`src/rtl/mem_port_arbiter.sv`:
```
// Arbitrates the fetch (i) and load/store (d) requesters onto one memory port,
// tagging each request with a table index and steering responses back to their source.
module mem_port_arbiter #(
  parameter int DATA_WIDTH = 32,
  parameter int ID_WIDTH   = 4,
  parameter int NUM_TAGS   = 8
) (
  input  logic                  clk,
  input  logic                  reset,
  input  logic [DATA_WIDTH-1:0] i_req_addr,
  input  logic [DATA_WIDTH-1:0] i_req_data,
  input  logic                  i_req_rw,
  input  logic [ID_WIDTH-1:0]   i_req_id,
  input  logic                  i_req_valid,
  output logic                  i_req_stall,
  output logic [DATA_WIDTH-1:0] i_rsp_data,
  output logic [ID_WIDTH-1:0]   i_rsp_id,
  output logic                  i_rsp_ready,
  input  logic [DATA_WIDTH-1:0] d_req_addr,
  input  logic [DATA_WIDTH-1:0] d_req_data,
  input  logic                  d_req_rw,
  input  logic [ID_WIDTH-1:0]   d_req_id,
  input  logic                  d_req_valid,
  output logic                  d_req_stall,
  output logic [DATA_WIDTH-1:0] d_rsp_data,
  output logic [ID_WIDTH-1:0]   d_rsp_id,
  output logic                  d_rsp_ready,
  output logic [DATA_WIDTH-1:0] mem_addr_out,
  output logic [DATA_WIDTH-1:0] mem_data_out,
  output logic                  mem_rw_out,
  output logic [ID_WIDTH-1:0]   mem_id_out,
  output logic                  mem_valid_out,
  input  logic [DATA_WIDTH-1:0] mem_data_in,
  input  logic [ID_WIDTH-1:0]   mem_id_in,
  input  logic                  mem_ready_in,
  input  logic                  mem_stall_in,
  output logic                  tag_error
);

  localparam logic SRC_I = 1'b0;
  localparam logic SRC_D = 1'b1;

  logic [NUM_TAGS-1:0]   r_used;
  logic                  r_src [NUM_TAGS];
  logic [ID_WIDTH-1:0]   r_rid [NUM_TAGS];

  logic                  r_or_valid;
  logic [DATA_WIDTH-1:0] r_or_addr;
  logic [DATA_WIDTH-1:0] r_or_data;
  logic                  r_or_rw;
  logic [ID_WIDTH-1:0]   r_or_id;
  logic                  r_rr_last;
  logic                  r_tag_error;

  logic                  r_i_rsp_ready;
  logic [DATA_WIDTH-1:0] r_i_rsp_data;
  logic [ID_WIDTH-1:0]   r_i_rsp_id;
  logic                  r_d_rsp_ready;
  logic [DATA_WIDTH-1:0] r_d_rsp_data;
  logic [ID_WIDTH-1:0]   r_d_rsp_id;

  logic                  w_or_can_load;
  logic                  w_can_accept;
  logic                  w_grant_i;
  logic                  w_grant_d;
  logic                  w_accept;
  logic [ID_WIDTH-1:0]   w_alloc_idx;
  logic                  w_rsp_hit;
  logic                  w_rsp_src;
  logic [ID_WIDTH-1:0]   w_rsp_rid;

  // Allocation only looks at the current table, so an entry freed this cycle
  // becomes allocatable on the next one.
  always_comb begin
    w_or_can_load = !r_or_valid || !mem_stall_in;
    w_can_accept  = !reset && w_or_can_load && !(&r_used);
    w_grant_d     = d_req_valid && (!i_req_valid || r_rr_last == SRC_I);
    w_grant_i     = i_req_valid && !w_grant_d;
    w_accept      = w_can_accept && (w_grant_i || w_grant_d);
  end

  // NOTE: every variable assigned in always_comb gets a default first so no latch is inferred.
  always_comb begin
    w_alloc_idx = '0;
    for (int k = NUM_TAGS - 1; k >= 0; k--) begin
      if (!r_used[k]) w_alloc_idx = ID_WIDTH'(k);
    end
  end

  always_comb begin
    w_rsp_hit = 1'b0;
    w_rsp_src = SRC_I;
    w_rsp_rid = '0;
    for (int k = 0; k < NUM_TAGS; k++) begin
      if (mem_ready_in && mem_id_in == ID_WIDTH'(k) && r_used[k]) begin
        w_rsp_hit = 1'b1;
        w_rsp_src = r_src[k];
        w_rsp_rid = r_rid[k];
      end
    end
  end

  // NOTE: sequential state uses non-blocking assignments only.
  always_ff @(posedge clk) begin
    if (reset) begin
      r_used        <= '0;
      r_or_valid    <= 1'b0;
      r_or_addr     <= '0;
      r_or_data     <= '0;
      r_or_rw       <= 1'b0;
      r_or_id       <= '0;
      r_rr_last     <= SRC_D;
      r_tag_error   <= 1'b0;
      r_i_rsp_ready <= 1'b0;
      r_i_rsp_data  <= '0;
      r_i_rsp_id    <= '0;
      r_d_rsp_ready <= 1'b0;
      r_d_rsp_data  <= '0;
      r_d_rsp_id    <= '0;
    end else begin
      for (int k = 0; k < NUM_TAGS; k++) begin
        if (w_accept && w_alloc_idx == ID_WIDTH'(k)) r_used[k] <= 1'b1;
        else if (w_rsp_hit && mem_id_in == ID_WIDTH'(k)) r_used[k] <= 1'b0;
      end
      if (w_or_can_load) begin
        r_or_valid <= w_accept;
        if (w_accept) begin
          r_or_addr <= w_grant_d ? d_req_addr : i_req_addr;
          r_or_data <= w_grant_d ? d_req_data : i_req_data;
          r_or_rw   <= w_grant_d ? d_req_rw   : i_req_rw;
          r_or_id   <= w_alloc_idx;
        end
      end
      if (w_accept) r_rr_last <= w_grant_d;
      if (mem_ready_in && !w_rsp_hit) r_tag_error <= 1'b1;
      r_i_rsp_ready <= w_rsp_hit && w_rsp_src == SRC_I;
      r_d_rsp_ready <= w_rsp_hit && w_rsp_src == SRC_D;
      if (w_rsp_hit && w_rsp_src == SRC_I) begin
        r_i_rsp_data <= mem_data_in;
        r_i_rsp_id   <= w_rsp_rid;
      end
      if (w_rsp_hit && w_rsp_src == SRC_D) begin
        r_d_rsp_data <= mem_data_in;
        r_d_rsp_id   <= w_rsp_rid;
      end
    end
  end

  // NOTE: table payload is qualified by r_used, so it needs no reset.
  always_ff @(posedge clk) begin
    for (int k = 0; k < NUM_TAGS; k++) begin
      if (w_accept && w_alloc_idx == ID_WIDTH'(k)) begin
        r_src[k] <= w_grant_d;
        r_rid[k] <= w_grant_d ? d_req_id : i_req_id;
      end
    end
  end

  assign i_req_stall   = !(w_can_accept && w_grant_i);
  assign d_req_stall   = !(w_can_accept && w_grant_d);
  assign mem_valid_out = r_or_valid;
  assign mem_addr_out  = r_or_addr;
  assign mem_data_out  = r_or_data;
  assign mem_rw_out    = r_or_rw;
  assign mem_id_out    = r_or_id;
  assign tag_error     = r_tag_error;
  assign i_rsp_ready   = r_i_rsp_ready;
  assign i_rsp_data    = r_i_rsp_data;
  assign i_rsp_id      = r_i_rsp_id;
  assign d_rsp_ready   = r_d_rsp_ready;
  assign d_rsp_data    = r_d_rsp_data;
  assign d_rsp_id      = r_d_rsp_id;

endmodule
```
`config.mk`:
```
export PLATFORM = ihp-sg13g2
export DESIGN_NAME = mem_port_arbiter
export DESIGN_NICKNAME = d
export VERILOG_FILES = /design/src/rtl/mem_port_arbiter.sv
export SDC_FILE = /design/constraint.sdc
export NUM_CORES = 1
export LEC_CHECK = 0
export BUFFER_PORTS_ARGS = -buffer_cell sg13g2_buf_2
export CORE_ASPECT_RATIO = 1.25
export CORE_UTILIZATION = 40
export CTS_CLUSTER_DIAMETER = 50
export DETAILED_ROUTE_END_ITERATION = 10
export PLACE_DENSITY = 0.63
export SLEW_MARGIN = 20
export SYNTH_ARGS = -nofsm -noshare
export SYNTH_HDL_FRONTEND = slang
export SYNTH_SLANG_ARGS = --single-unit
```
`constraint.sdc`:
```
create_clock -name clk -period 2 [get_ports clk]
set_clock_uncertainty 0.2 [all_clocks]
set_input_delay 0.2 -clock clk [delete_from_list [all_inputs] [get_ports clk]]
set_output_delay 0.2 -clock clk [all_outputs]
set_load 0.005 [all_outputs]
```
======== Word-level counts from Yosys, hierarchy flattened ========
Memory sizes are Yosys's and may differ from the RTL's.
Cells that the tools add are included.
W data, S select, Z words.
cells by class
  eq/ne operators ......................... 14
  muxes and demuxes ....................... 110
  reductions and logical operators ........ 80
  bitwise gates (word level) .............. 2
operator list
  cell                  number
  $mux W4               23
  $mux W1               70
  $mux W32              2
  $mux W3               15
  $logic_and A1 B1 Y1   42
  $eq A4 B3 Y1 const B  8
  $reduce_or A4 Y1      7
  $eq A4 B2 Y1 const B  4
  $reduce_bool A2 Y1    8
  $logic_not A1 Y1      9
  $eq A4 B1 Y1 const B  2
  $logic_not A4 Y1      2
  $reduce_and A8 Y1     1
  $reduce_or A1 Y1      7
  $logic_or A1 B1 Y1    3
  $not A1 Y1            2
  $reduce_and A2 Y1     1
word-level totals
  RAM bits ................................ 40
  input bits .............................. 180
  word-level logic and storage cells ...... 229
  memories kept ........................... 2
  output and inout port bits .............. 147
  flip-flop bits (word level) ............. 154
memories
  memory  words  bits a word  read ports  clocked after memory_dff  wr ports  line  RTL
  r_rid   8      4            8           0                         1         45    logic [ID_WIDTH-1:0] r_rid [NUM_TAGS];
  r_src   8      1            8           0                         1         44    logic r_src [NUM_TAGS];

======== Depth between registers and ports, before layout ========
Gate-level depths: netlist of run 1.
  word-level depth ........................ 20
  depth in mapped cells ................... 11
  gate-level depth less buffers ........... 6

======== Worst setup path after synthesis of run 1 ========
Ideal clock, no wire load.
  kind .................................... input to register
  start ................................... input port mem_id_in[0]
  end ..................................... register r_i_rsp_data[28], in the netlist i_rsp_data[28]
  data required time ...................... 1.674 ns
  setup time .............................. 0.126 ns
  arrival time ............................ 1.148 ns
  cell stages on the path ................. 11
  buffers on the path ..................... 5
  slack ................................... 0.525 ns
  cells stage by stage .................... buf_8 > nor3_2 > and3_1 > buf_2 > nor4_2 > and4_1 > buf_4 > buf_16 > buf_16 > o21ai_1 > a21oi_1
on the way
  word-level cells in the longest chain between the ends .. 13
  elaborated cells on any way between the ends .. 42
  classes of those cells .................. eq/ne (7); mux (16); bitwise (1); reduce/logical (18)
RTL lines
  item                               line  RTL
  from (decl)                        34    input logic [ID_WIDTH-1:0] mem_id_in,
  $logic_not A4 Y1                   95    if (mem_ready_in && mem_id_in == ID_WIDTH'(k) && r_used[k]) begin
  $logic_and A1 B1 Y1 (2 in series)  95
  $mux W1 (8 in series)              95
  $not A1 Y1                         138   if (w_rsp_hit && w_rsp_src == SRC_I) begin
  $logic_and A1 B1 Y1 (*)            138
  to (signal assigned)               139   r_i_rsp_data <= mem_data_in;
  to (decl)                          56    logic [DATA_WIDTH-1:0] r_i_rsp_data;
Every way passes the cells marked *; elsewhere a longest branch is shown, timed or not.
A chain may end at the register's enable or synchronous reset.

======== Final worst setup path of run 1 ========
  start ................................... input port mem_id_in[3]
  end ..................................... register r_i_rsp_data[29], in the netlist i_rsp_data[29]
The elaborated chain is that of the path after synthesis.

==> results of run 1 <==
==> Yosys cell counts, types with 8 or more instances <==
library cell	instances	area, um^2
nand2b_1	8	72.6
a22oi_1	20	217
nor3_2	14	229
dfrbpq_1	193	9450
inv_1	8	43.5
buf_2	10	90.7
buf_1	44	319
nand2_1	75	544
nand4_1	9	98.0
a21oi_1	85	771
buf_8	11	259
mux2_1	109	1980
buf_4	13	189
nand3_1	36	327
nor2_1	151	1100
o21ai_1	35	318
nor3_1	69	626
==> power by group through the flow <==
stage	Clock (uW)	Sequential (uW)	Combinational, uW
final	3560	5570	999
after global routing	3760	5580	1080
after global placement	0	5600	713
after detailed placement	0	5610	717
after CTS	3600	5570	964
after floorplan	0	5580	388
==> worst max-delay path by stage <==
stage / to / slack, ns / cells past startpoint
6_report: i_rsp_data[29] / 0.11 / 11
4_1_cts: i_rsp_data[25] / 0.03 / 10
3_3_place_gp: i_rsp_data[15] / 0.08 / 9
5_1_grt: i_req_stall / 0.04 / 6
2_1_floorplan: i_rsp_data[28] / 0.53 / 11
3_5_place_dp: i_rsp_data[25] / 0.04 / 9
==> critical path, cell delays in order <==
cell	delay [ns]
dlygate4sd3_1	0.37
buf_2	0.10
nand2b_1	0.13
nor3_2	0.27
a22oi_1	0.17
nand4_1	0.08
buf_4	0.12
buf_1	0.10
buf_1	0.17
o21ai_1	0.11
a21oi_1	0.10
==> final cells by class <==
class	count	area [um^2]
timing repair buffer	620	6780
multi-input combinational	640	6640
clock inverter	1	5.44
fill	2141	16900
clock buffer	49	1500
inverter	8	43.5
sequential	193	9450
tie	194	1410
==> cells by family after synthesis <==
| kind of cell | Yosys count | share of synthesized area [%] |
|---|---|---|
| and+or+nand+nor | 390 | 19.3 |
| DFF | 193 | 54.7 |
| AOI/OAI and AO/OA | 141 | 7.64 |
| muxes | 109 | 11.4 |
| buffers and inverters | 92 | 6.80 |
| other | 2 | 0.0840 |
==> flip-flops by register name, indices dropped and copies added (netlist names), 4 cells and up <==
name and cells:
d_rsp_id 4, i_rsp_data 32, mem_data_out 32, d_rsp_data 32
r_used 8, r_rid 32, r_src 8, i_rsp_id 4
mem_addr_out 32
==> routing by layer <==
| layer | vias up | share of wire [%] | wire (um) | global-route usage [%] |
|---|---|---|---|---|
| Metal5 | - | 0 | 0 | 0 |
| Metal4 | 0 | 3.5 | 1650 | 0.342 |
| Metal3 | 216 | 48 | 23000 | 18.0 |
| Metal2 | 4176 | 48 | 22900 | 24.2 |
| Metal1 | 4701 | - | - | - |
==> what timing repair did <==
item,4_1_cts,5_1_grt
hold endpoints to repair,135,0
setup endpoints to repair,1,37
hold buffers,170,0
pin swaps,0,1
resized for setup,1,0
setup buffers,0,4
==> stage by stage <==
| step | cells | utilization, % | total power (uW) |
|---|---|---|---|
| after global routing | 1705 | 60.5 | 10400 |
| after floorplan | 1119 | - | 5970 |
| after global placement | 1481 | 50.3 | 6320 |
| after CTS | 1701 | 60.3 | 10100 |
| after detailed placement | 1481 | 50.3 | 6330 |
| final | 1705 | 60.5 | 10100 |
==> impl_metrics.env, run 1 <==
export IMPL_outcome="complete, but fails checks"
export IMPL_violations="fanout limit"
export IMPL_placed_cell_area_um2=21500
export IMPL_syn_to_final_growth_pct=49.5
export IMPL_whs_ns=0.0213
export IMPL_clockRootBuffer="buf_8"
export IMPL_hpwl_um=35000
export IMPL_avgSynthCellArea_um2=18.6
export IMPL_worstReg2RegStart="r_used[6]"
export IMPL_cp_max_fo=8
export IMPL_max_cap_violations=0
export IMPL_drtPass1Iterations=5
export IMPL_postRouteAntennaNets=0
export IMPL_die_area_um2=59000
export IMPL_worstHoldEndpoint="mem_id_out[2]"
export IMPL_finalHoldViolations=0
export IMPL_port_buffers=325
export IMPL_period_minus_slack_ns=1.89
export IMPL_num_antenna_cells=0
export IMPL_antenna_found_initial=0
export IMPL_drc=0
export IMPL_hp_start="i_req_valid"
export IMPL_layout_common_cells="buf_2, dfrbpq_1, tiehi, dlygate4sd3_1, nor2_1"
export IMPL_required_ns=2.04
export IMPL_die_w_um=221
export IMPL_num_rows=61
export IMPL_drv_fanout=1
export IMPL_total_leakage_power_uw=1.26
export IMPL_powerDensity_nw_per_um2=392
export IMPL_p_switching_uw=1670
export IMPL_drt_total_wl_um=47500
export IMPL_power_frac_comb_pct=9.9
export IMPL_grt_pass1_vias=9775
export IMPL_p_int_uw=8450
export IMPL_final_nets=1886
export IMPL_startpoint="mem_id_in[3]"
export IMPL_cp_end_kind="flip-flop"
export IMPL_start_util_pct=40.4
export IMPL_grt_max_degree=17
export IMPL_rsz0062_at_grt="false"
export IMPL_slew_headroom_pct=84.3
export IMPL_cp_arrival_ns=1.93
export IMPL_p_clk_share_pct=35.2
export IMPL_dr_total_vias=9093
export IMPL_p_seq_share_pct=55.0
export IMPL_grt_use_total_pct=10.5
export IMPL_r2r_slack_ns=0.21
export IMPL_yosysUniqueCellTypes=33
export IMPL_setup_viol=0
export IMPL_ys_ff_latch=193
export IMPL_pre_cts_ws_ns=0.0360
export IMPL_ys_seq_area_share_pct=54.7
export IMPL_drive_gt1_share_pct=24.9
export IMPL_critPathKind="input pin to flip-flop"
export IMPL_overflow=0
export IMPL_tns_ns=0
export IMPL_cts_clk_slew_worst_paths_ns=0.03
export IMPL_pin_count=327
export IMPL_tightest_slew_ns=0.395
export IMPL_cts_buffers=49
export IMPL_initialDrtViolationCount=512
export IMPL_r2r_end="i_rsp_data[29]"
export IMPL_ys_warn_count=1
export IMPL_cts_tree="done"
export IMPL_vias_per_cell=5.33
export IMPL_max_freq_mhz=529
export IMPL_clk_path_buf_depth=3
export IMPL_hold_path_depth=4
export IMPL_final_common_cell="buf_2"
export IMPL_core_area_um2=42700
export IMPL_hp_class="input pin to flip-flop"
export IMPL_die_h_um=267
export IMPL_startpoint_type="input pin"
export IMPL_gp_congestion=0.630
export IMPL_fin_crit_sh_pct=94.5
export IMPL_n_tap_cell=0
export IMPL_vdd_drop_max_mv=7.04
export IMPL_switching_share_pct=16.5
export IMPL_clock_sinks=193
export IMPL_synth_flop_cell="dfrbpq_1"
export IMPL_synth_area_um2=17300
export IMPL_grt_pass1_wl_um=71000
export IMPL_insertion_delay_ns=0.37
export IMPL_rr_worst_depth=9
export IMPL_htreeDepth=5
export IMPL_slew_violations=0
export IMPL_avgRoutedWirePerCell_um=27.9
export IMPL_netlist_instances=927
export IMPL_postLayoutSetupSlackWorst_ns=0.109
export IMPL_final_cell_area_um2=25800
No activity file was read; power rests on OpenSTA's default activity.
==> run 2, diff against run 1 <==
--- a/config.mk
+++ b/config.mk
@@ -10,7 +10,7 @@
 export CORE_UTILIZATION = 40
 export CTS_CLUSTER_DIAMETER = 50
 export DETAILED_ROUTE_END_ITERATION = 10
-export PLACE_DENSITY = 0.63
+export PLACE_DENSITY = 0.66
 export SLEW_MARGIN = 20
 export SYNTH_ARGS = -nofsm -noshare
 export SYNTH_HDL_FRONTEND = slang
==> constraint.sdc (replaced) <==
create_clock -name clk -period 1.52 [get_ports clk]
set_clock_uncertainty 0.2 [all_clocks]
set_input_delay 0.152 -clock clk [delete_from_list [all_inputs] [get_ports clk]]
set_output_delay 0.152 -clock clk [all_outputs]
set_load 0.005 [all_outputs]
==> run 2 against run 1 <==
The run ends with fanout limit, setup timing unresolved. Cell area is 12% higher. Register-to-register slack worse by 0.36 ns. Sequential power is 32% higher. Total power is 35% higher. Non-clock buffer count is 104 higher. Critical path depth is 1 higher. Combinational power is 63% higher. Sequential cell count stayed put. Count of clock-buffer cells in the layout stayed put.
==> impl_metrics.env, run 2 (synthesized netlist as in run 1, its figures left out) <==
export IMPL_syn_to_final_growth_pct=68.0
export IMPL_drc=0
export IMPL_num_rows=61
export IMPL_rr_worst_depth=12
export IMPL_hp_start="d_req_id[1]"
export IMPL_cpPeakStageDelay_ns=0.19
export IMPL_cts_clk_slew_worst_paths_ns=0.03
export IMPL_hpwl_um=35100
export IMPL_tightest_slew_ns=0.253
export IMPL_postRouteAntennaNets=0
export IMPL_cp_slowest_cell="dfrbpq_2"
export IMPL_startpoint_type="flip-flop"
export IMPL_port_buffers=325
export IMPL_final_nets=1990
export IMPL_avgRoutedWirePerCell_um=30.8
export IMPL_final_cell_area_um2=29000
export IMPL_vdd_drop_max_mv=9.69
export IMPL_clockRootBuffer="buf_8"
export IMPL_overflow=0
export IMPL_max_freq_mhz=600
export IMPL_drv_fanout=1
export IMPL_cts_tree="done"
export IMPL_fin_crit_sh_pct=110
export IMPL_htreeDepth=5
export IMPL_grt_pass1_wl_um=76600
export IMPL_slew_violations=0
export IMPL_antenna_found_initial=0
export IMPL_layout_common_cells="buf_2, tiehi, dfrbpq_1, dlygate4sd3_1, mux2_1"
export IMPL_clock_sinks=193
export IMPL_worstReg2RegStart="r_used[6]"
export IMPL_start_util_pct=40.4
export IMPL_insertion_delay_ns=0.38
export IMPL_die_h_um=267
export IMPL_p_total_uw=13700
export IMPL_total_leakage_power_uw=1.17
export IMPL_clk_path_buf_depth=3
export IMPL_violations="fanout limit, setup timing"
export IMPL_required_ns=1.57
export IMPL_outcome="complete, but fails checks"
export IMPL_placed_cell_area_um2=22400
export IMPL_drt_total_wl_um=55700
export IMPL_die_w_um=221
export IMPL_cp_max_fo=5
export IMPL_path_buf_inv=6
export IMPL_cp_arrival_ns=1.72
export IMPL_fin_util_pct=67.9
export IMPL_final_common_cell="buf_2"
export IMPL_n_tap_cell=0
export IMPL_rsz0062_at_grt="true"
export IMPL_grt_use_total_pct=11.4
export IMPL_cpMostUsedCell="buf_1"
export IMPL_grt_pass1_vias=10200
export IMPL_critPathKind="flip-flop to flip-flop"
export IMPL_period_minus_slack_ns=1.67
export IMPL_r2r_end="i_rsp_data[10]"
export IMPL_ff_latch_area_um2=9470
export IMPL_max_cap_violations=0
export IMPL_r2r_slack_ns=-0.15
export IMPL_worstHoldEndpoint="r_rid[0][1]"
export IMPL_finalHoldViolations=0
export IMPL_cp_top_family="buffers and inverters"
export IMPL_crit_chain="buf_2, nand3_1, nor3_2, a22oi_1, buf_1, nand4_1, buf_4, buf_8, buf_1, buf_1, o21ai_1, a21oi_1"
export IMPL_drive_gt1_share_pct=37.8
export IMPL_powerDensity_nw_per_um2=471
export IMPL_cp_end_kind="flip-flop"
export IMPL_drtPass1Iterations=5
export IMPL_wl_metal3_um=25000
export IMPL_pre_cts_ws_ns=-0.145
export IMPL_gp_congestion=0.625
export IMPL_hold_path_depth=3
export IMPL_setup_viol=122
export IMPL_n_fill_cell=1817
export IMPL_pin_count=327
export IMPL_wl_metal2_um=27400
export IMPL_grt_max_degree=17
export IMPL_postLayoutSetupSlackWorst_ns=-0.148
export IMPL_hp_class="input pin to flip-flop"
export IMPL_dr_total_vias=10100
export IMPL_slew_headroom_pct=89.9
export IMPL_cts_buffers=49
export IMPL_vias_per_cell=5.60
export IMPL_multiInputGateArea_um2=7330
export IMPL_die_area_um2=59000
export IMPL_core_area_um2=42700
export IMPL_num_antenna_cells=0
export IMPL_tns_ns=-5.96
export IMPL_route_metal4_wl_um=3250
export IMPL_initialDrtViolationCount=719
[run 2: changes by cell type in the layout (fill, tap and decap cells not counted), moves of 8 or more]
cell and delta:
nor2_2 +81, nand2_1 -14, buf_2 +16, dfrbpq_1 -8
buf_16 +20, nor2_1 -81, nor3_2 +31, a21oi_1 -19
buf_1 +9, nor3_1 -31, dfrbpq_2 +8, buf_8 +56
nand2_2 +14, a21oi_2 +19
[run 2: metal layers]
metal	GRT usage, %	part of all wire (%)	vias up
Metal3	18.7	45	435
Metal5	0	0.11	-
Metal2	26.8	49	4761
Metal1	-	-	4929
Metal4	0.706	5.8	5
[run 2: worst max path at each step]
| stage | start | to | slack, ns | depth (start not counted) |
|---|---|---|---|---|
| final | r_used[6] | i_rsp_data[10] | -0.15 | 12 |
| after global routing | r_used[6] | i_rsp_data[10] | -0.24 | 12 |
| after CTS | r_used[7] | r_rid[1][2] | -0.05 | 11 |
| after detailed placement | mem_ready_in | d_rsp_data[24] | -0.14 | 10 |
| after global placement | mem_id_in[3] | d_rsp_data[16] | -0.08 | 10 |
| after floorplan | mem_id_in[0] | i_rsp_data[28] | 0.09 | 11 |
[run 2: cell type report]
| type | count | share of cell area, % |
|---|---|---|
| Tie cell | 194 | 4.85 |
| Sequential cell | 193 | 32.6 |
| Clock inverter | 1 | 0.0188 |
| Clock buffer | 49 | 5.18 |
| Inverter | 8 | 0.156 |
| Timing Repair Buffer | 724 | 31.9 |
| Multi-Input combinational cell | 640 | 25.3 |
[run 2: worst register-to-register path: stages, from the launching register on]
cell	delay, ns
dfrbpq_2	0.19
buf_2	0.09
nand3_1	0.05
nor3_2	0.05
a22oi_1	0.12
buf_1	0.11
nand4_1	0.16
buf_4	0.16
buf_8	0.09
buf_1	0.08
buf_1	0.08
o21ai_1	0.09
a21oi_1	0.07
[run 2: where the power goes]
group	internal (uW)	switching (uW)
Clock	3130	1570
Sequential	7220	123
Combinational	949	679
[run 2: repair_timing]
item,4_1_cts,5_1_grt
setup buffers,24,40
gates resized for setup,37,247
pin swaps,15,89
hold buffers,167,0
setup endpoints to repair,90,163
endpoints found under the hold margin,135,0
[run 2: stage by stage]
stage          hold WS (ns)  std cells
2_1_floorplan        0.0613       1119
3_3_place_gp         0.0819       1536
3_5_place_dp         0.0859       1536
4_1_cts             0.00352       1774
5_1_grt             0.00200       1809
6_report             0.0180       1809
==> run 3, diff against run 2 <==
--- a/config.mk
+++ b/config.mk
@@ -11,6 +11,7 @@
 export CTS_CLUSTER_DIAMETER = 50
 export DETAILED_ROUTE_END_ITERATION = 10
 export PLACE_DENSITY = 0.66
+export SETUP_SLACK_MARGIN = 0.4
 export SLEW_MARGIN = 20
 export SYNTH_ARGS = -nofsm -noshare
 export SYNTH_HDL_FRONTEND = slang
==> run 3 against run 2 <==
The run still ends with fanout limit, setup timing unresolved. First-iteration DRC count is 12% higher. Total power is 1.7% higher. Global-route usage is 0.40 points higher. Critical path depth is 2 lower. Fmax is 1.3% higher. Combinational power is 12% higher. Critical endpoint is now i_rsp_data[9]. Largest cell class is now buffers.
==> impl_metrics.env, run 3 (synthesized netlist as in run 1, its figures left out) <==
export IMPL_final_nets=2001
export IMPL_setup_viol=102
export IMPL_clk_path_buf_depth=3
export IMPL_cp_max_fo=7
export IMPL_initialDrtViolationCount=805
export IMPL_clockRootBuffer="buf_8"
export IMPL_postRouteAntennaNets=0
export IMPL_switching_share_pct=17.9
export IMPL_pin_count=327
export IMPL_power_frac_comb_pct=13.2
export IMPL_required_ns=1.56
export IMPL_tightest_slew_ns=0.273
export IMPL_drt_total_wl_um=59500
export IMPL_dr_total_vias=10500
export IMPL_clock_sinks=193
export IMPL_n_tap_cell=0
export IMPL_num_antenna_cells=0
export IMPL_syn_to_final_growth_pct=81.3
export IMPL_p_switching_uw=2490
export IMPL_htreeDepth=5
export IMPL_final_common_cell="buf_2"
export IMPL_drv_fanout=1
export IMPL_avgRoutedWirePerCell_um=32.7
export IMPL_grt_max_degree=17
export IMPL_total_leakage_power_uw=1.11
export IMPL_layout_common_cells="buf_2, tiehi, dfrbpq_1, dlygate4sd3_1, nor2_2"
export IMPL_start_util_pct=40.4
export IMPL_placed_cell_area_um2=22700
export IMPL_hold_path_depth=5
export IMPL_rr_worst_depth=10
export IMPL_slew_violations=0
export IMPL_overflow=0
export IMPL_drive_gt1_share_pct=47.5
export IMPL_cts_clk_slew_worst_paths_ns=0.03
export IMPL_grt_pass1_vias=10300
export IMPL_final_cells=1820
export IMPL_multiInputGateArea_um2=8080
export IMPL_gp_congestion=0.614
export IMPL_core_area_um2=42700
export IMPL_drc=0
export IMPL_max_freq_mhz=607
export IMPL_outcome="complete, but fails checks"
export IMPL_die_h_um=267
export IMPL_startpoint_type="flip-flop"
export IMPL_pre_cts_ws_ns=-0.0967
export IMPL_grt_use_total_pct=11.8
export IMPL_cts_buffers=49
export IMPL_vdd_drop_max_mv=16.5
export IMPL_max_cap_violations=0
export IMPL_endpoint="i_rsp_data[9]"
export IMPL_port_buffers=325
export IMPL_insertion_delay_ns=0.37
export IMPL_grt_pass1_wl_um=78900
export IMPL_slew_headroom_pct=89.1
export IMPL_powerDensity_nw_per_um2=444
export IMPL_ff_latch_area_um2=9470
export IMPL_fin_util_pct=73.3
export IMPL_postLayoutSetupSlackWorst_ns=-0.126
export IMPL_violations="fanout limit, setup timing"
export IMPL_r2r_slack_ns=-0.13
export IMPL_n_fill_cell=1534
export IMPL_cp_arrival_ns=1.69
export IMPL_final_cell_area_um2=31300
export IMPL_antenna_found_initial=0
export IMPL_p_int_uw=11400
export IMPL_vias_per_cell=5.75
export IMPL_cp_end_kind="flip-flop"
export IMPL_r2r_end="i_rsp_data[9]"
export IMPL_hpwl_um=34200
export IMPL_dp_cells=1512
export IMPL_hp_class="input pin to flip-flop"
export IMPL_finalHoldViolations=0
export IMPL_worstReg2RegStart="r_used[1]"
export IMPL_drtPass1Iterations=4
export IMPL_p_seq_share_pct=52.8
export IMPL_p_total_uw=13900
export IMPL_cts_tree="done"
export IMPL_fin_crit_sh_pct=108
export IMPL_die_area_um2=59000
export IMPL_rsz0062_at_grt="true"
export IMPL_critPathKind="flip-flop to flip-flop"
export IMPL_startpoint="r_used[1]"
export IMPL_period_minus_slack_ns=1.65
export IMPL_die_w_um=221
export IMPL_p_clk_share_pct=34.0
export IMPL_num_rows=61
run 3: layout make-up:
cell class              count  area share, %
repair buffers            735           34.5
clock inverters             1         0.0174
flip-flops and latches    193           30.2
multi-input cells         640           25.8
clock buffers              49           4.80
tie cells                 194           4.50
inverters                   8          0.162
run 3: per-layer routing:
metal | track usage (%) | up-vias | wire, um
Metal5 | 0 | - | 12
Metal4 | 0.990 | 2 | 3670
Metal3 | 18.0 | 489 | 24600
Metal2 | 29.2 | 5014 | 31300
Metal1 | - | 4952 | -
run 3: timing repair:
| item | in CTS | in global routing |
|---|---|---|
| setup buffers | 58 | 29 |
| gates cloned | 0 | 0 |
| gates resized for setup | 268 | 179 |
| pin swaps | 112 | 145 |
| hold buffers | 169 | 2 |
| endpoints found under the hold margin | 135 | 6 |
| setup endpoints to repair | 195 | 196 |
run 3: power by group through the flow:
stage	registers [uW]	logic (uW)	clock network, uW
finish	7340	1830	4730
global route	7360	1920	4970
CTS	7330	1630	4740
detailed placement	7390	1030	0
global placement	7380	1020	0
floorplan	7360	620	0
run 3: worst min path at each step:
stage                          from        endpoint  slack [ns]
detailed placement   d_rsp_data[12]  d_rsp_data[12]        0.09
global route           mem_id_in[1]       r_used[6]        0.03
floorplan           mem_data_in[18]  i_rsp_data[18]        0.06
CTS                     i_req_valid       r_rr_last      -0.008
finish                  d_req_valid   mem_id_out[2]        0.02
global placement          tag_error       tag_error        0.08
run 3: critical path, cell delays in order, from the launching register on:
cell	delay [ns]
dfrbpq_1	0.19
buf_1	0.08
buf_2	0.07
and4_1	0.10
a22oi_1	0.12
nand4_1	0.18
buf_8	0.16
buf_16	0.10
buf_16	0.08
o21ai_1	0.14
a21oi_1	0.10
run 3: stage by stage:
| step | setup TNS (ns) | hold WS (ns) |
|---|---|---|
| after floorplan | 0 | 0.0613 |
| after global placement | -0.536 | 0.0762 |
| after detailed placement | -2.45 | 0.0860 |
| after CTS | -0.0137 | -0.00850 |
| after global routing | -14.26 | 0.0263 |
| final | -2.74 | 0.0245 |
